File: src/rtl/stopwatch_ctrl.sv
// Stopwatch controller for a 0-59 two-digit BCD seconds counter.
// Synchronises and debounces the start/stop and lap buttons, divides clk_in into
// one-cycle count ticks and sequences IDLE/RUN/LAP/PAUSE, freezing a lap snapshot
// for the display path.
//
// Ports:
//   clk_in     system clock, all state on rising edge
//   sw         asynchronous active-high reset
//   btn_start  raw start/stop button (asynchronous)
//   btn_lap    raw lap/clear button (asynchronous)
//   ones_in    counter ones digit (BCD)
//   tens_in    counter tens digit (BCD)
//   cnt_tick   one-cycle advance pulse to the counter
//   cnt_clr    level clear to the counter, high while IDLE
//   min_pulse  one-cycle pulse alongside the tick that wraps 59 -> 00
//   disp_ones  display ones digit
//   disp_tens  display tens digit
//   running    high in RUN or LAP
//   lap_active high in LAP
module stopwatch_ctrl #(
  parameter int unsigned DIV       = 100_000_000,
  parameter int unsigned DB_CYCLES = 1_000_000
) (
  input  logic       clk_in,
  input  logic       sw,
  input  logic       btn_start,
  input  logic       btn_lap,
  input  logic [3:0] ones_in,
  input  logic [3:0] tens_in,
  output logic       cnt_tick,
  output logic       cnt_clr,
  output logic       min_pulse,
  output logic [3:0] disp_ones,
  output logic [3:0] disp_tens,
  output logic       running,
  output logic       lap_active
);

  localparam int unsigned PreW = (DIV > 1) ? $clog2(DIV) : 1;
  localparam int unsigned DbW  = (DB_CYCLES > 1) ? $clog2(DB_CYCLES) : 1;
  localparam logic [PreW-1:0] PreLast = PreW'(DIV - 1);
  localparam logic [DbW-1:0]  DbLast  = DbW'(DB_CYCLES - 1);

  typedef enum logic [1:0] {StIdle, StRun, StLap, StPause} state_e;

  // Index 0 = start, index 1 = lap.
  logic [1:0]     btn_raw;
  logic [1:0]     sync1_q, sync2_q, db_lvl_q;
  logic [DbW-1:0] db_cnt_q [2];
  logic [1:0]     press;
  logic           start_ev, lap_ev;

  state_e          state_q, state_d;
  logic            from_lap_q;
  logic [PreW-1:0] presc_q;
  logic [3:0]      lap_ones_q, lap_tens_q;
  logic            counting, wrap;

  assign btn_raw = {btn_lap, btn_start};

  // Synchroniser plus debouncer: a new level is accepted only after it has been
  // seen on the synchronised input for DB_CYCLES consecutive cycles.
  always_ff @(posedge clk_in or posedge sw) begin
    if (sw) begin
      sync1_q     <= '0;
      sync2_q     <= '0;
      db_lvl_q    <= '0;
      db_cnt_q[0] <= '0;
      db_cnt_q[1] <= '0;
    end else begin
      sync1_q <= btn_raw;
      sync2_q <= sync1_q;
      for (int i = 0; i < 2; i++) begin
        if (sync2_q[i] != db_lvl_q[i]) begin
          if (db_cnt_q[i] == DbLast) begin
            db_lvl_q[i] <= sync2_q[i];
            db_cnt_q[i] <= '0;
          end else begin
            db_cnt_q[i] <= db_cnt_q[i] + DbW'(1);
          end
        end else begin
          db_cnt_q[i] <= '0;
        end
      end
    end
  end

  // Press event fires in the cycle the accepted level is about to rise.
  always_comb begin
    press = '0;
    for (int i = 0; i < 2; i++) begin
      press[i] = sync2_q[i] & ~db_lvl_q[i] & (db_cnt_q[i] == DbLast);
    end
  end

  // Start wins over a simultaneous lap press.
  assign start_ev = press[0];
  assign lap_ev   = press[1] & ~press[0];

  always_comb begin
    state_d = state_q;
    unique case (state_q)
      StIdle:  if (start_ev) state_d = StRun;
      StRun: begin
        if (start_ev)    state_d = StPause;
        else if (lap_ev) state_d = StLap;
      end
      StLap: begin
        if (start_ev)    state_d = StPause;
        else if (lap_ev) state_d = StRun;
      end
      StPause: begin
        if (start_ev)    state_d = StRun;
        else if (lap_ev) state_d = StIdle;
      end
      default: state_d = StIdle;
    endcase
  end

  assign counting = (state_q == StRun) || (state_q == StLap);
  assign wrap     = counting && (presc_q == PreLast);

  always_ff @(posedge clk_in or posedge sw) begin
    if (sw) begin
      state_q    <= StIdle;
      from_lap_q <= 1'b0;
      presc_q    <= '0;
      lap_ones_q <= 4'd0;
      lap_tens_q <= 4'd0;
      cnt_tick   <= 1'b0;
      cnt_clr    <= 1'b1;
      min_pulse  <= 1'b0;
      disp_ones  <= 4'd0;
      disp_tens  <= 4'd0;
      running    <= 1'b0;
      lap_active <= 1'b0;
    end else begin
      state_q <= state_d;

      // Remembers that PAUSE was entered from LAP so the snapshot stays shown.
      if (state_q == StLap && state_d == StPause) begin
        from_lap_q <= 1'b1;
      end else if (state_q == StPause && state_d != StPause) begin
        from_lap_q <= 1'b0;
      end

      // Prescaler holds in PAUSE so a resume keeps the tick phase.
      if (state_q == StIdle || wrap) begin
        presc_q <= '0;
      end else if (counting) begin
        presc_q <= presc_q + PreW'(1);
      end

      cnt_tick  <= wrap;
      min_pulse <= wrap && (ones_in == 4'd9) && (tens_in == 4'd5);

      cnt_clr    <= (state_d == StIdle);
      running    <= (state_d == StRun) || (state_d == StLap);
      lap_active <= (state_d == StLap);

      if (state_q == StRun && state_d == StLap) begin
        lap_ones_q <= ones_in;
        lap_tens_q <= tens_in;
      end

      if (state_q == StIdle) begin
        disp_ones <= 4'd0;
        disp_tens <= 4'd0;
      end else if (state_q == StLap || (state_q == StPause && from_lap_q)) begin
        disp_ones <= lap_ones_q;
        disp_tens <= lap_tens_q;
      end else begin
        disp_ones <= ones_in;
        disp_tens <= tens_in;
      end
    end
  end

endmodule

File: config.mk
export PLATFORM = ihp-sg13g2
export DESIGN_NAME = stopwatch_ctrl
export DESIGN_NICKNAME = d
export VERILOG_FILES = /design/src/rtl/stopwatch_ctrl.sv
export SDC_FILE = /design/constraint.sdc
export NUM_CORES = 1
export LEC_CHECK = 0
export BUFFER_PORTS_ARGS = -buffer_cell sg13g2_buf_2
export CORE_ASPECT_RATIO = 0.6
export CORE_UTILIZATION = 54
export CTS_BUF_LIST = sg13g2_buf_16
export CTS_CLUSTER_DIAMETER = 80
export CTS_CLUSTER_SIZE = 4
export DETAILED_ROUTE_END_ITERATION = 7
export MAX_ROUTING_LAYER = Metal4
export PLACE_DENSITY = 0.88
export SLEW_MARGIN = 20
export SYNTH_ARGS = -nofsm -noshare
export SYNTH_HDL_FRONTEND = slang
export SYNTH_SLANG_ARGS = --single-unit
File: constraint.sdc
create_clock -name clk_in -period 2.1 [get_ports clk_in]
set_input_delay 0.105 -clock clk_in [delete_from_list [all_inputs] [get_ports clk_in]]
set_output_delay 0.105 -clock clk_in [all_outputs]
set_load 0.005 [all_outputs]
==> results of run 1 <==
-- cell usage in the layout, fill, tap and decap left out, types with 5 or more instances in the layout --
cell	netlist	final
inv_1	26	41
nor3_1	8	8
nand2b_1	6	6
nor2b_1	7	7
xor2_1	35	35
a21oi_1	6	6
nand2_1	28	28
dfrbpq_1	97	97
or2_1	5	5
nor2_1	73	73
o21ai_1	12	12
buf_1	18	33
a22oi_1	12	12
xnor2_1	20	20
buf_2	5	26
and2_1	9	9
nand3_1	25	25
nand4_1	30	30
nor4_2	5	5
nor4_1	11	11
mux2_1	15	15
buf_16	0	17
-- flip-flops by register name, summed over array words and instances (netlist names), 2 cells and up --
name	cells
db_lvl_q	2
sync1_q	2
state_q	2
presc_q	27
db_cnt_q	40
disp_tens	4
disp_ones	4
lap_tens_q	4
lap_ones_q	4
sync2_q	2
-- cell families after synthesis --
group           after synthesis  share of synthesized area, %
flops                        97                          54.5
xor+xnor                     55                          9.16
simple gates                227                          24.2
compound gates               32                          3.68
buf+inv                      56                          5.33
mux                          15                          3.12
-- worst paths after layout --
kind                       slack [ns]  cells past startpoint      endpoint        start
min reg2reg                      0.20                      0    sync2_q[1]   sync1_q[1]
min                              0.07                      3  disp_ones[3]   ones_in[3]
max reg2reg                      0.49                      6   presc_q[15]  presc_q[13]
max in group asynchronous        1.19                      5   presc_q[26]           sw
max                              0.49                      6   presc_q[15]  presc_q[13]
min in group asynchronous        0.23                      2  db_cnt_q[10]           sw
-- area by class of cell --
cell class	count	area, sq um
Fill cell	684	5720
Timing Repair Buffer	61	508
Sequential cell	97	4750
Multi-Input combinational cell	329	3500
Inverter	26	142
Clock inverter	15	81.6
Clock buffer	17	771
-- worst reg2reg max path: stages (launching register included) --
cell and delay, ns:
dfrbpq_1 0.26, nand4_1 0.36, nor4_2 0.22, and4_1 0.29, buf_1 0.16, or4_1 0.12, nand3_1 0.06
-- power groups by stage --
stage	Combinational (mW)	Clock, mW	Sequential (mW)
2_1_floorplan	0.0363	0	2.55
3_3_place_gp	0.0597	0	2.54
3_5_place_dp	0.0627	0	2.55
4_1_cts	0.0658	1.78	2.53
5_1_grt	0.0718	1.86	2.53
6_report	0.0655	1.76	2.53
-- routing by layer --
layer	vias up	share of wire (%)	track usage [%]	wire [um]
Metal5	-	0	-	0
Metal3	136	46	12.4	6550
Metal1	1829	-	-	-
Metal4	0	4.4	0.271	632
Metal2	1692	50	18.4	7180
-- repair_timing --
item                      CTS  global route
setup buffers               0             0
hold endpoints to repair    2             0
resized for setup           0             0
hold buffers                2             0
==> results.json, run 1 <==
{
  "status": "complete, but fails checks",
  "violations": "fanout limit",
  "setup_viol": 0,
  "vias": 3657,
  "die_h_um": 133,
  "rsz0062_at_grt": "false",
  "netlist_area_sq_um": 8710,
  "fin_skew_ns": 0.0243,
  "ys_seq_area_share_pct": 54.5,
  "p_sw_uw": 621,
  "viasPerCell": 6.71,
  "layout-drive-gt1-share_pct": 9.91,
  "path_cells": "nand4_1 -> nor4_2 -> and4_1 -> buf_1 -> or4_1 -> nand3_1",
  "power.density_nw_per_um2": 446,
  "overflow": 0,
  "grt_pass1_vias": 3715,
  "dr.pass1.iters": 4,
  "crit_type": "reg -> reg",
  "yosysMostFrequentCell": "dfrbpq_1",
  "synth_area_leader_cell": "dfrbpq_1",
  "setup_tns_ns": 0,
  "finalNonFillerCells": 545,
  "arrival_ns": 1.70,
  "final_max_slew_viol_count": 0,
  "wl_per_cell_um": 26.4,
  "fin_total_pwr_mw": 4.35,
  "cts_buffers": 17,
  "worstMarginPinSlew_ns": 0.388,
  "core.rowCount": 25,
  "yosysUniqueCellTypes": 33,
  "yosys_warnings": 1,
  "initial_core_util_pct": 56.3,
  "grt_max_degree": 17,
  "cts_sinks": 97,
  "ir_worst_vdd_uv": 4190,
  "grt_pass1_wl_um": 23300,
  "final_cell_area_sq_um": 9750,
  "ys_top_cells_by_area": "dfrbpq_1 55%, nor2_1 6.1%, xor2_1 5.8%",
  "grt_usage_pct": 10.5,
  "synthTopCellsByCount": "97 x dfrbpq_1, 73 x nor2_1, 35 x xor2_1",
  "start_kind": "flop",
  "netlist_instances": 482,
  "setup_ws_ns": 0.493,
  "placed_cells_incl_taps": 511,
  "pwr-share-seq_pct": 58.1,
  "hold_class": "in -> reg",
  "crit_slowest_cell": "nand4_1",
  "cts_max_path_buffers": 2,
  "fin_hold_ws_ns": 0.0719,
  "antenna_found_initial": 0,
  "syn_to_final_growth_pct": 11.9,
  "fmax_ghz": 0.622,
  "cap_violations": 0,
  "end_kind": "flop",
  "ys_seq_elements": 97,
  "gp_congestion": 0.651,
  "intPower_mw": 3.73,
  "dieArea_sq_um": 26500,
  "core_sq_um": 15500,
  "ant_nets": 0,
  "max_stage_delay_ns": 0.36,
  "ioPinCount": 25,
  "worstPathMaxFanout": 8,
  "dpl_worst_slack_ns": 0.526,
  "clk_pin_slew_ns": 0.03,
  "die_x_um": 199,
  "clk_latency_ns": 0.23,
  "p_sw_share_pct": 14.3,
  "combinationalPowerShare_pct": 1.5,
  "synth_flop_cell": "dfrbpq_1",
  "drv_fanout": 1,
  "htreeDepth": 4,
  "post-route-period-util_pct": 76.5,
  "drt_iter0_markers": 339,
  "tap_cells": 0,
  "final_util_pct": 63.0,
  "critPathRequiredTime_ns": 2.20,
  "syn_area_per_cell_sq_um": 18.1,
  "io_buffer_count": 24,
  "clock_power_share_pct": 40.4,
  "synth_nets": 494,
  "place_area_sq_um": 8870,
  "cts_root_buffer": "buf_16",
  "dp_hpwl_um": 10100,
  "synth_top_area_share_pct": 54.5,
  "crit_buf_inv": 1,
  "drt-total-wl_um": 14400,
  "slew_headroom_pct": 84.5,
  "cts_tree": "built",
  "layout.nets": 544,
  "remaining_drc_errors": 0,
  "antenna_cells": 0,
  "leakagePower_nw": 429,
  "hold_viol": 0,
  "critical_path.top_delay_family": "simple AND/OR/NAND/NOR gates",
  "finalCriticalPeriod_ns": 1.61
}
Note: power is estimated with default switching activity, not from simulation.
==> run 2: changes to the inputs <==
--- a/config.mk
+++ b/config.mk
@@ -7,13 +7,13 @@
 export LEC_CHECK = 0
 export BUFFER_PORTS_ARGS = -buffer_cell sg13g2_buf_2
 export CORE_ASPECT_RATIO = 0.6
-export CORE_UTILIZATION = 54
+export CORE_UTILIZATION = 60
 export CTS_BUF_LIST = sg13g2_buf_16
 export CTS_CLUSTER_DIAMETER = 80
 export CTS_CLUSTER_SIZE = 4
 export DETAILED_ROUTE_END_ITERATION = 7
 export MAX_ROUTING_LAYER = Metal4
-export PLACE_DENSITY = 0.88
+export PLACE_DENSITY = 0.92
 export SLEW_MARGIN = 20
 export SYNTH_ARGS = -nofsm -noshare
 export SYNTH_HDL_FRONTEND = slang
==> constraint.sdc (replaced) <==
create_clock -name clk_in -period 1.5 [get_ports clk_in]
set_input_delay 0.075 -clock clk_in [delete_from_list [all_inputs] [get_ports clk_in]]
set_output_delay 0.075 -clock clk_in [all_outputs]
set_load 0.005 [all_outputs]
==> run 2 against run 1 <==
The flow still finishes with violations (fanout limit); combinational power increased by 49%; sequential share of layout area decreased by 0.96 points; total power increased by 41%; sequential power increased by 40%; clock skew decreased by 0.014 ns; cell count increased by 4.0%; hold slack got worse by 0.025 ns; via count increased by 11%; worst setup slack got worse by 0.48 ns; register-to-register slack got worse by 0.48 ns.
==> results.json, run 2 (synthesis results as in run 1) <==
{
  "status": "complete, but fails checks",
  "violations": "fanout limit",
  "drt_iter0_markers": 505,
  "initial_core_util_pct": 61.9,
  "syn_to_final_growth_pct": 14.2,
  "power.density_nw_per_um2": 616,
  "nFillCells": 527,
  "multi_input_area_sq_um": 3500,
  "hold_class": "in -> reg",
  "critical_path.top_delay_family": "simple AND/OR/NAND/NOR gates",
  "critPathRequiredTime_ns": 1.60,
  "ioPinCount": 25,
  "clk_pin_slew_ns": 0.03,
  "remaining_drc_errors": 0,
  "die_x_um": 191,
  "hold_viol": 0,
  "tap_cells": 0,
  "worstMarginPinSlew_ns": 0.370,
  "grt_pass1_wl_um": 25500,
  "ir_worst_vdd_uv": 7330,
  "dr_wl_metal4_um": 1610,
  "start_kind": "flop",
  "core_sq_um": 14100,
  "drt-total-wl_um": 17100,
  "max_stage_delay_ns": 0.25,
  "cts_max_path_buffers": 2,
  "cts_buffers": 17,
  "largest_reg_flops": 40,
  "die_h_um": 128,
  "core.rowCount": 24,
  "top_register": "db_cnt_q",
  "post-route-period-util_pct": 98.9,
  "clk_latency_ns": 0.22,
  "grt_util_metal4_pct": 0.878,
  "slew_headroom_pct": 85.2,
  "grt.metal2_usage_pct": 23.5,
  "vias": 4067,
  "final_cell_area_sq_um": 9950,
  "fin_skew_ns": 0.00991,
  "finalCriticalPeriod_ns": 1.48,
  "final_max_slew_viol_count": 0,
  "wl_per_cell_um": 30.1,
  "busiest_layer": "Metal2",
  "regArea_sq_um": 4750,
  "crit_buf_inv": 2,
  "antenna_found_initial": 0,
  "mostFrequentLayoutCells": "97 x dfrbpq_1, 73 x nor2_1, 46 x buf_1",
  "end_kind": "flop",
  "arrival_ns": 1.58,
  "overflow": 0,
  "final_common_cell": "dfrbpq_1",
  "fmax_ghz": 0.674,
  "setup_viol": 0,
  "route.layer.metal2.wl_um": 8440,
  "reg_top3": "db_cnt_q x40, presc_q x27",
  "cts_root_buffer": "buf_16",
  "grt_usage_pct": 12.6,
  "layout-drive-gt1-share_pct": 11.5,
  "layout.nets": 566,
  "gp_congestion": 0.632,
  "antenna_cells": 0,
  "cts_tree": "built",
  "leakagePower_nw": 338,
  "ant_nets": 0,
  "dr.pass1.iters": 4,
  "crit_slowest_cell": "dfrbpq_1",
  "globalRoutemetal3Util_pct": 13.3,
  "path_cells": "nand4_1 -> buf_2 -> or4_1 -> nor3_2 -> nand3b_1 -> buf_4 -> mux2_1",
  "io_buffer_count": 24,
  "viasPerCell": 7.17,
  "worstPathMaxFanout": 8,
  "grt_max_degree": 17,
  "dieArea_sq_um": 24500,
  "dr_wl_metal3_um": 7030,
  "cts_sinks": 97,
  "place_area_sq_um": 8960,
  "htreeDepth": 4,
  "dp_hpwl_um": 10400,
  "fin_total_pwr_mw": 6.13,
  "drv_fanout": 1,
  "grt_pass1_vias": 3933,
  "crit_type": "reg -> reg",
  "cap_violations": 0
}
==> run 2: cell count changes in the layout (fill, tap and decap cells not counted), sizes merged <==
cell,delta
buf,+22
==> run 2: worst paths after layout <==
kind	start	endpoint	slack, ns	cells after the start
min in group asynchronous	sw	cnt_clr	0.12	2
worst min register to register	sync1_q[0]	sync2_q[0]	0.20	0
max in group asynchronous	sw	db_cnt_q[5]	0.81	4
worst min-delay path	tens_in[2]	disp_tens[2]	0.05	3
worst max register to register	db_cnt_q[0]	lap_ones_q[0]	0.02	7
worst max-delay path	db_cnt_q[0]	lap_ones_q[0]	0.02	7
==> run 2: layout make-up <==
class                           instances  area share [%]
Multi-Input combinational cell        329            35.2
Timing Repair Buffer                   83            7.04
Sequential cell                        97            47.8
Inverter                               26            1.44
Clock inverter                         15           0.821
Clock buffer                           17            7.75
==> run 2: timing repair <==
item / CTS / global route
hold buffers: 2 / 0
gates resized for setup: 0 / 3
endpoints found under the setup margin: 0 / 23
endpoints found under the hold margin: 2 / 0
setup buffers: 0 / 11
==> run 2: power breakdown <==
part	switching [mW]	internal, mW
clock	0.827	1.66
combinational	0.0645	0.0327
sequential	0.0177	3.52
==> run 2: per-stage QoR <==
stage | setup TNS (ns) | utilization [%] | std cells | worst slack (ns) | hold slack, ns
after CTS | 0 | 70.0 | 556 | 0.00728 | 0.0390
after floorplan | 0 | - | 482 | 0.129 | 0.107
after detailed placement | 0 | 63.7 | 522 | 0.0950 | 0.166
after global placement | 0 | 63.7 | 522 | 0.188 | 0.166
after global routing | -0.335 | 70.7 | 567 | -0.0504 | 0.0342
final | 0 | 70.7 | 567 | 0.0167 | 0.0470
==> run 2: worst reg2reg max path, stage by stage, from the launching register on <==
cell,delay [ns]
dfrbpq_1,0.25
nand4_1,0.15
buf_2,0.12
or4_1,0.24
nor3_2,0.17
nand3b_1,0.13
buf_4,0.14
mux2_1,0.16
==> run 2: per-layer routing <==
metal	vias to the layer above	share of wire, %
Metal3	252	41
Metal2	1944	49
Metal5	-	0
Metal4	0	9.4
Metal1	1871	-
==> run 3: changes to the inputs <==
--- a/config.mk
+++ b/config.mk
@@ -5,6 +5,7 @@
 export SDC_FILE = /design/constraint.sdc
 export NUM_CORES = 1
 export LEC_CHECK = 0
+export ABC_AREA = 1
 export BUFFER_PORTS_ARGS = -buffer_cell sg13g2_buf_2
 export CORE_ASPECT_RATIO = 0.6
 export CORE_UTILIZATION = 60
@@ -13,7 +14,7 @@
 export CTS_CLUSTER_SIZE = 4
 export DETAILED_ROUTE_END_ITERATION = 7
 export MAX_ROUTING_LAYER = Metal4
-export PLACE_DENSITY = 0.92
+export PLACE_DENSITY = 0.93
 export SLEW_MARGIN = 20
 export SYNTH_ARGS = -nofsm -noshare
 export SYNTH_HDL_FRONTEND = slang
==> run 3 against run 2 <==
The run ends with fanout limit, setup timing unresolved; sequential share of layout area shrank 3.1 points; fmax shrank 24%; flip-flop and latch count is the same; first-iteration DRC count grew 11%; largest power group unchanged; critical endpoint is now db_cnt_q[19]; combinational power grew 16%; core utilization grew 11 points; synthesized area shrank 6.1%; clock power is essentially flat; global-route usage grew 2.0 points; total power is essentially flat; highest routed layer unchanged; count of clock-buffer cells in the layout is the same; via count grew 23%.
==> results.json, run 3 <==
{
  "cts_sinks": 97,
  "dr.pass1.iters": 5,
  "dp_hpwl_um": 10000,
  "final_max_slew_viol_count": 0,
  "path_cells": "nand2_2 -> nor3_2 -> buf_1 -> nand4_1 -> nor3_2 -> nand3_1 -> nor3_2 -> nand3_1 -> nor3_2 -> buf_2 -> nand2_2 -> nand2_2 -> a21oi_2",
  "fin_total_pwr_mw": 6.13,
  "setup_viol": 50,
  "yosys.area_share.simple_pct": 27.8,
  "final_common_cell": "buf_1",
  "p_sw_share_pct": 15.4,
  "largest_reg_flops": 40,
  "vias": 4992,
  "io_buffer_count": 24,
  "cap_violations": 0,
  "ys_seq_area_share_pct": 58.1,
  "nFillCells": 370,
  "layout.nets": 716,
  "fin_skew_ns": 0.00616,
  "synth-compound-area-share_pct": 6.52,
  "cts_tree": "built",
  "die_x_um": 186,
  "clock_power_share_pct": 41.1,
  "initial_core_util_pct": 62.6,
  "leakagePower_nw": 252,
  "violations": "fanout limit, setup timing",
  "drt-total-wl_um": 21500,
  "drt_iter0_markers": 561,
  "hold_viol": 0,
  "yosysUniqueCellTypes": 23,
  "htreeDepth": 4,
  "die_h_um": 125,
  "drv_fanout": 1,
  "ir_worst_vdd_uv": 7790,
  "ioPinCount": 25,
  "clk_pin_slew_ns": 0.03,
  "intPower_mw": 5.19,
  "netlist_area_sq_um": 8180,
  "synth_comb_area_leader": "simple AND/OR/NAND/NOR gates",
  "synth_area_leader_cell": "dfrbpq_1",
  "combinationalPowerShare_pct": 1.8,
  "final_util_pct": 81.8,
  "dr_wl_metal4_um": 3770,
  "status": "complete, but fails checks",
  "antenna_found_initial": 0,
  "overflow": 0,
  "regArea_sq_um": 4780,
  "grt_pass1_wl_um": 28900,
  "ant_nets": 0,
  "grt_max_degree": 17,
  "tap_cells": 0,
  "route.layer.metal2.wl_um": 9330,
  "dr_wl_metal3_um": 8340,
  "ys_seq_elements": 97,
  "fin_hold_ws_ns": 0.0600,
  "crit_path_frequent_cell": "nor3_2",
  "cts_max_path_buffers": 2,
  "slew_headroom_pct": 89.8,
  "arrival_ns": 2.05,
  "critPathRequiredTime_ns": 1.59,
  "post-route-period-util_pct": 131,
  "crit_buf_inv": 2,
  "core_sq_um": 13100,
  "synth_mux_area_share_pct": 0,
  "critical_path.top_delay_family": "simple AND/OR/NAND/NOR gates",
  "cts_root_buffer": "buf_16",
  "synth_nets": 533,
  "layout-drive-gt1-share_pct": 23.2,
  "top_register": "db_cnt_q",
  "dieArea_sq_um": 23300,
  "start_kind": "flop",
  "clk_latency_ns": 0.22,
  "setup_ws_ns": -0.463,
  "mostFrequentLayoutCells": "124 x buf_1, 89 x inv_1, 83 x dfrbpq_1",
  "netlist_instances": 521,
  "syn_to_final_growth_pct": 30.6,
  "grt_usage_pct": 14.7,
  "synthXorXnorAreaFrac_pct": 0.710,
  "end_kind": "flop",
  "fmax_ghz": 0.509,
  "remaining_drc_errors": 0,
  "ys_top_cells_by_area": "dfrbpq_1 58%, nor2_1 6.6%, nand2_1 6.1%",
  "crit_type": "reg -> reg",
  "hold_class": "in -> reg",
  "pwr-share-seq_pct": 57.1,
  "reg_top3": "db_cnt_q x40, presc_q x27",
  "core.rowCount": 23,
  "viasPerCell": 6.96,
  "wl_per_cell_um": 29.9,
  "gp_congestion": 0.569,
  "setup_tns_ns": -8.38,
  "antenna_cells": 0,
  "synthTopCellsByCount": "97 x dfrbpq_1, 85 x inv_1, 74 x nor2_1",
  "worstPathMaxFanout": 4,
  "max_stage_delay_ns": 0.20,
  "yosys_warnings": 1,
  "synth_flop_cell": "dfrbpq_1",
  "power.density_nw_per_um2": 574,
  "crit_slowest_cell": "dfrbpq_2",
  "cts_buffers": 17,
  "grt_pass1_vias": 4450,
  "yosysMostFrequentCell": "dfrbpq_1",
  "multi_input_area_sq_um": 3120,
  "synth_top_area_share_pct": 58.1,
  "p_sw_uw": 941,
  "syn_area_per_cell_sq_um": 15.7,
  "finalCriticalPeriod_ns": 1.96,
  "worstMarginPinSlew_ns": 0.256,
  "rsz0062_at_grt": "true"
}
run 3: cells by family after synthesis:
kind of cell | Yosys count
AO/OA/AOI/OAI | 57
buffers and inverters | 98
XOR/XNOR | 4
AND/OR/NAND/NOR | 265
flip-flops | 97
run 3: layout make-up:
| cell class | instances | share of cell area, % |
|---|---|---|
| sequential | 97 | 44.7 |
| multi-input combinational | 326 | 29.2 |
| timing repair buffer | 175 | 13.4 |
| clock buffer | 17 | 7.22 |
| inverter | 87 | 4.69 |
| clock inverter | 15 | 0.764 |
run 3: metrics by stage:
| step | setup slack [ns] | cell area [sq um] | cells |
|---|---|---|---|
| after floorplan | -0.0450 | 8200 | 521 |
| after global placement | -0.00817 | 8760 | 592 |
| after global routing | -0.583 | 10700 | 717 |
| after CTS | -0.0960 | 10200 | 702 |
| final | -0.463 | 10700 | 717 |
| after detailed placement | -0.0748 | 8760 | 592 |
run 3: layer usage:
| layer | GRT usage [%] | vias up | part of all wire, % |
|---|---|---|---|
| Metal5 | - | - | 0 |
| Metal1 | - | 2138 | - |
| Metal4 | 0.656 | 0 | 18 |
| Metal3 | 15.4 | 551 | 39 |
| Metal2 | 27.7 | 2303 | 44 |
run 3: what timing repair did:
action                                  4_1_cts  5_1_grt
gates resized for setup                      21       79
endpoints found under the setup margin       26       65
setup buffers                                76       37
hold buffers                                  2        0
pin swaps                                    22       40
endpoints found under the hold margin         2        0
run 3: tightest hold or removal path, cell delays in order:
cell,delay [ns]
buf_2,0.06
nand4_1,0.05
nor3_1,0.05
run 3: final timing paths:
| check | from | endpoint | slack, ns | cells past startpoint |
|---|---|---|---|---|
| setup / recovery | db_cnt_q[0] | db_cnt_q[19] | -0.46 | 13 |
| hold / removal | ones_in[0] | min_pulse | 0.06 | 3 |
| setup reg to reg | db_cnt_q[0] | db_cnt_q[19] | -0.46 | 13 |
| hold reg to reg | sync1_q[1] | sync2_q[1] | 0.19 | 0 |
| max in group asynchronous | sw | db_cnt_q[25] | 0.82 | 4 |
| min in group asynchronous | sw | presc_q[25] | 0.29 | 3 |
run 3: power by group through the flow:
stage          clock, mW  sequential, mW  combinational [mW]
5_1_grt             2.62            3.50               0.122
3_3_place_gp           0            3.52              0.0799
2_1_floorplan          0            3.52              0.0473
4_1_cts             2.48            3.49              0.0957
3_5_place_dp           0            3.52              0.0825
6_report            2.52            3.50               0.113
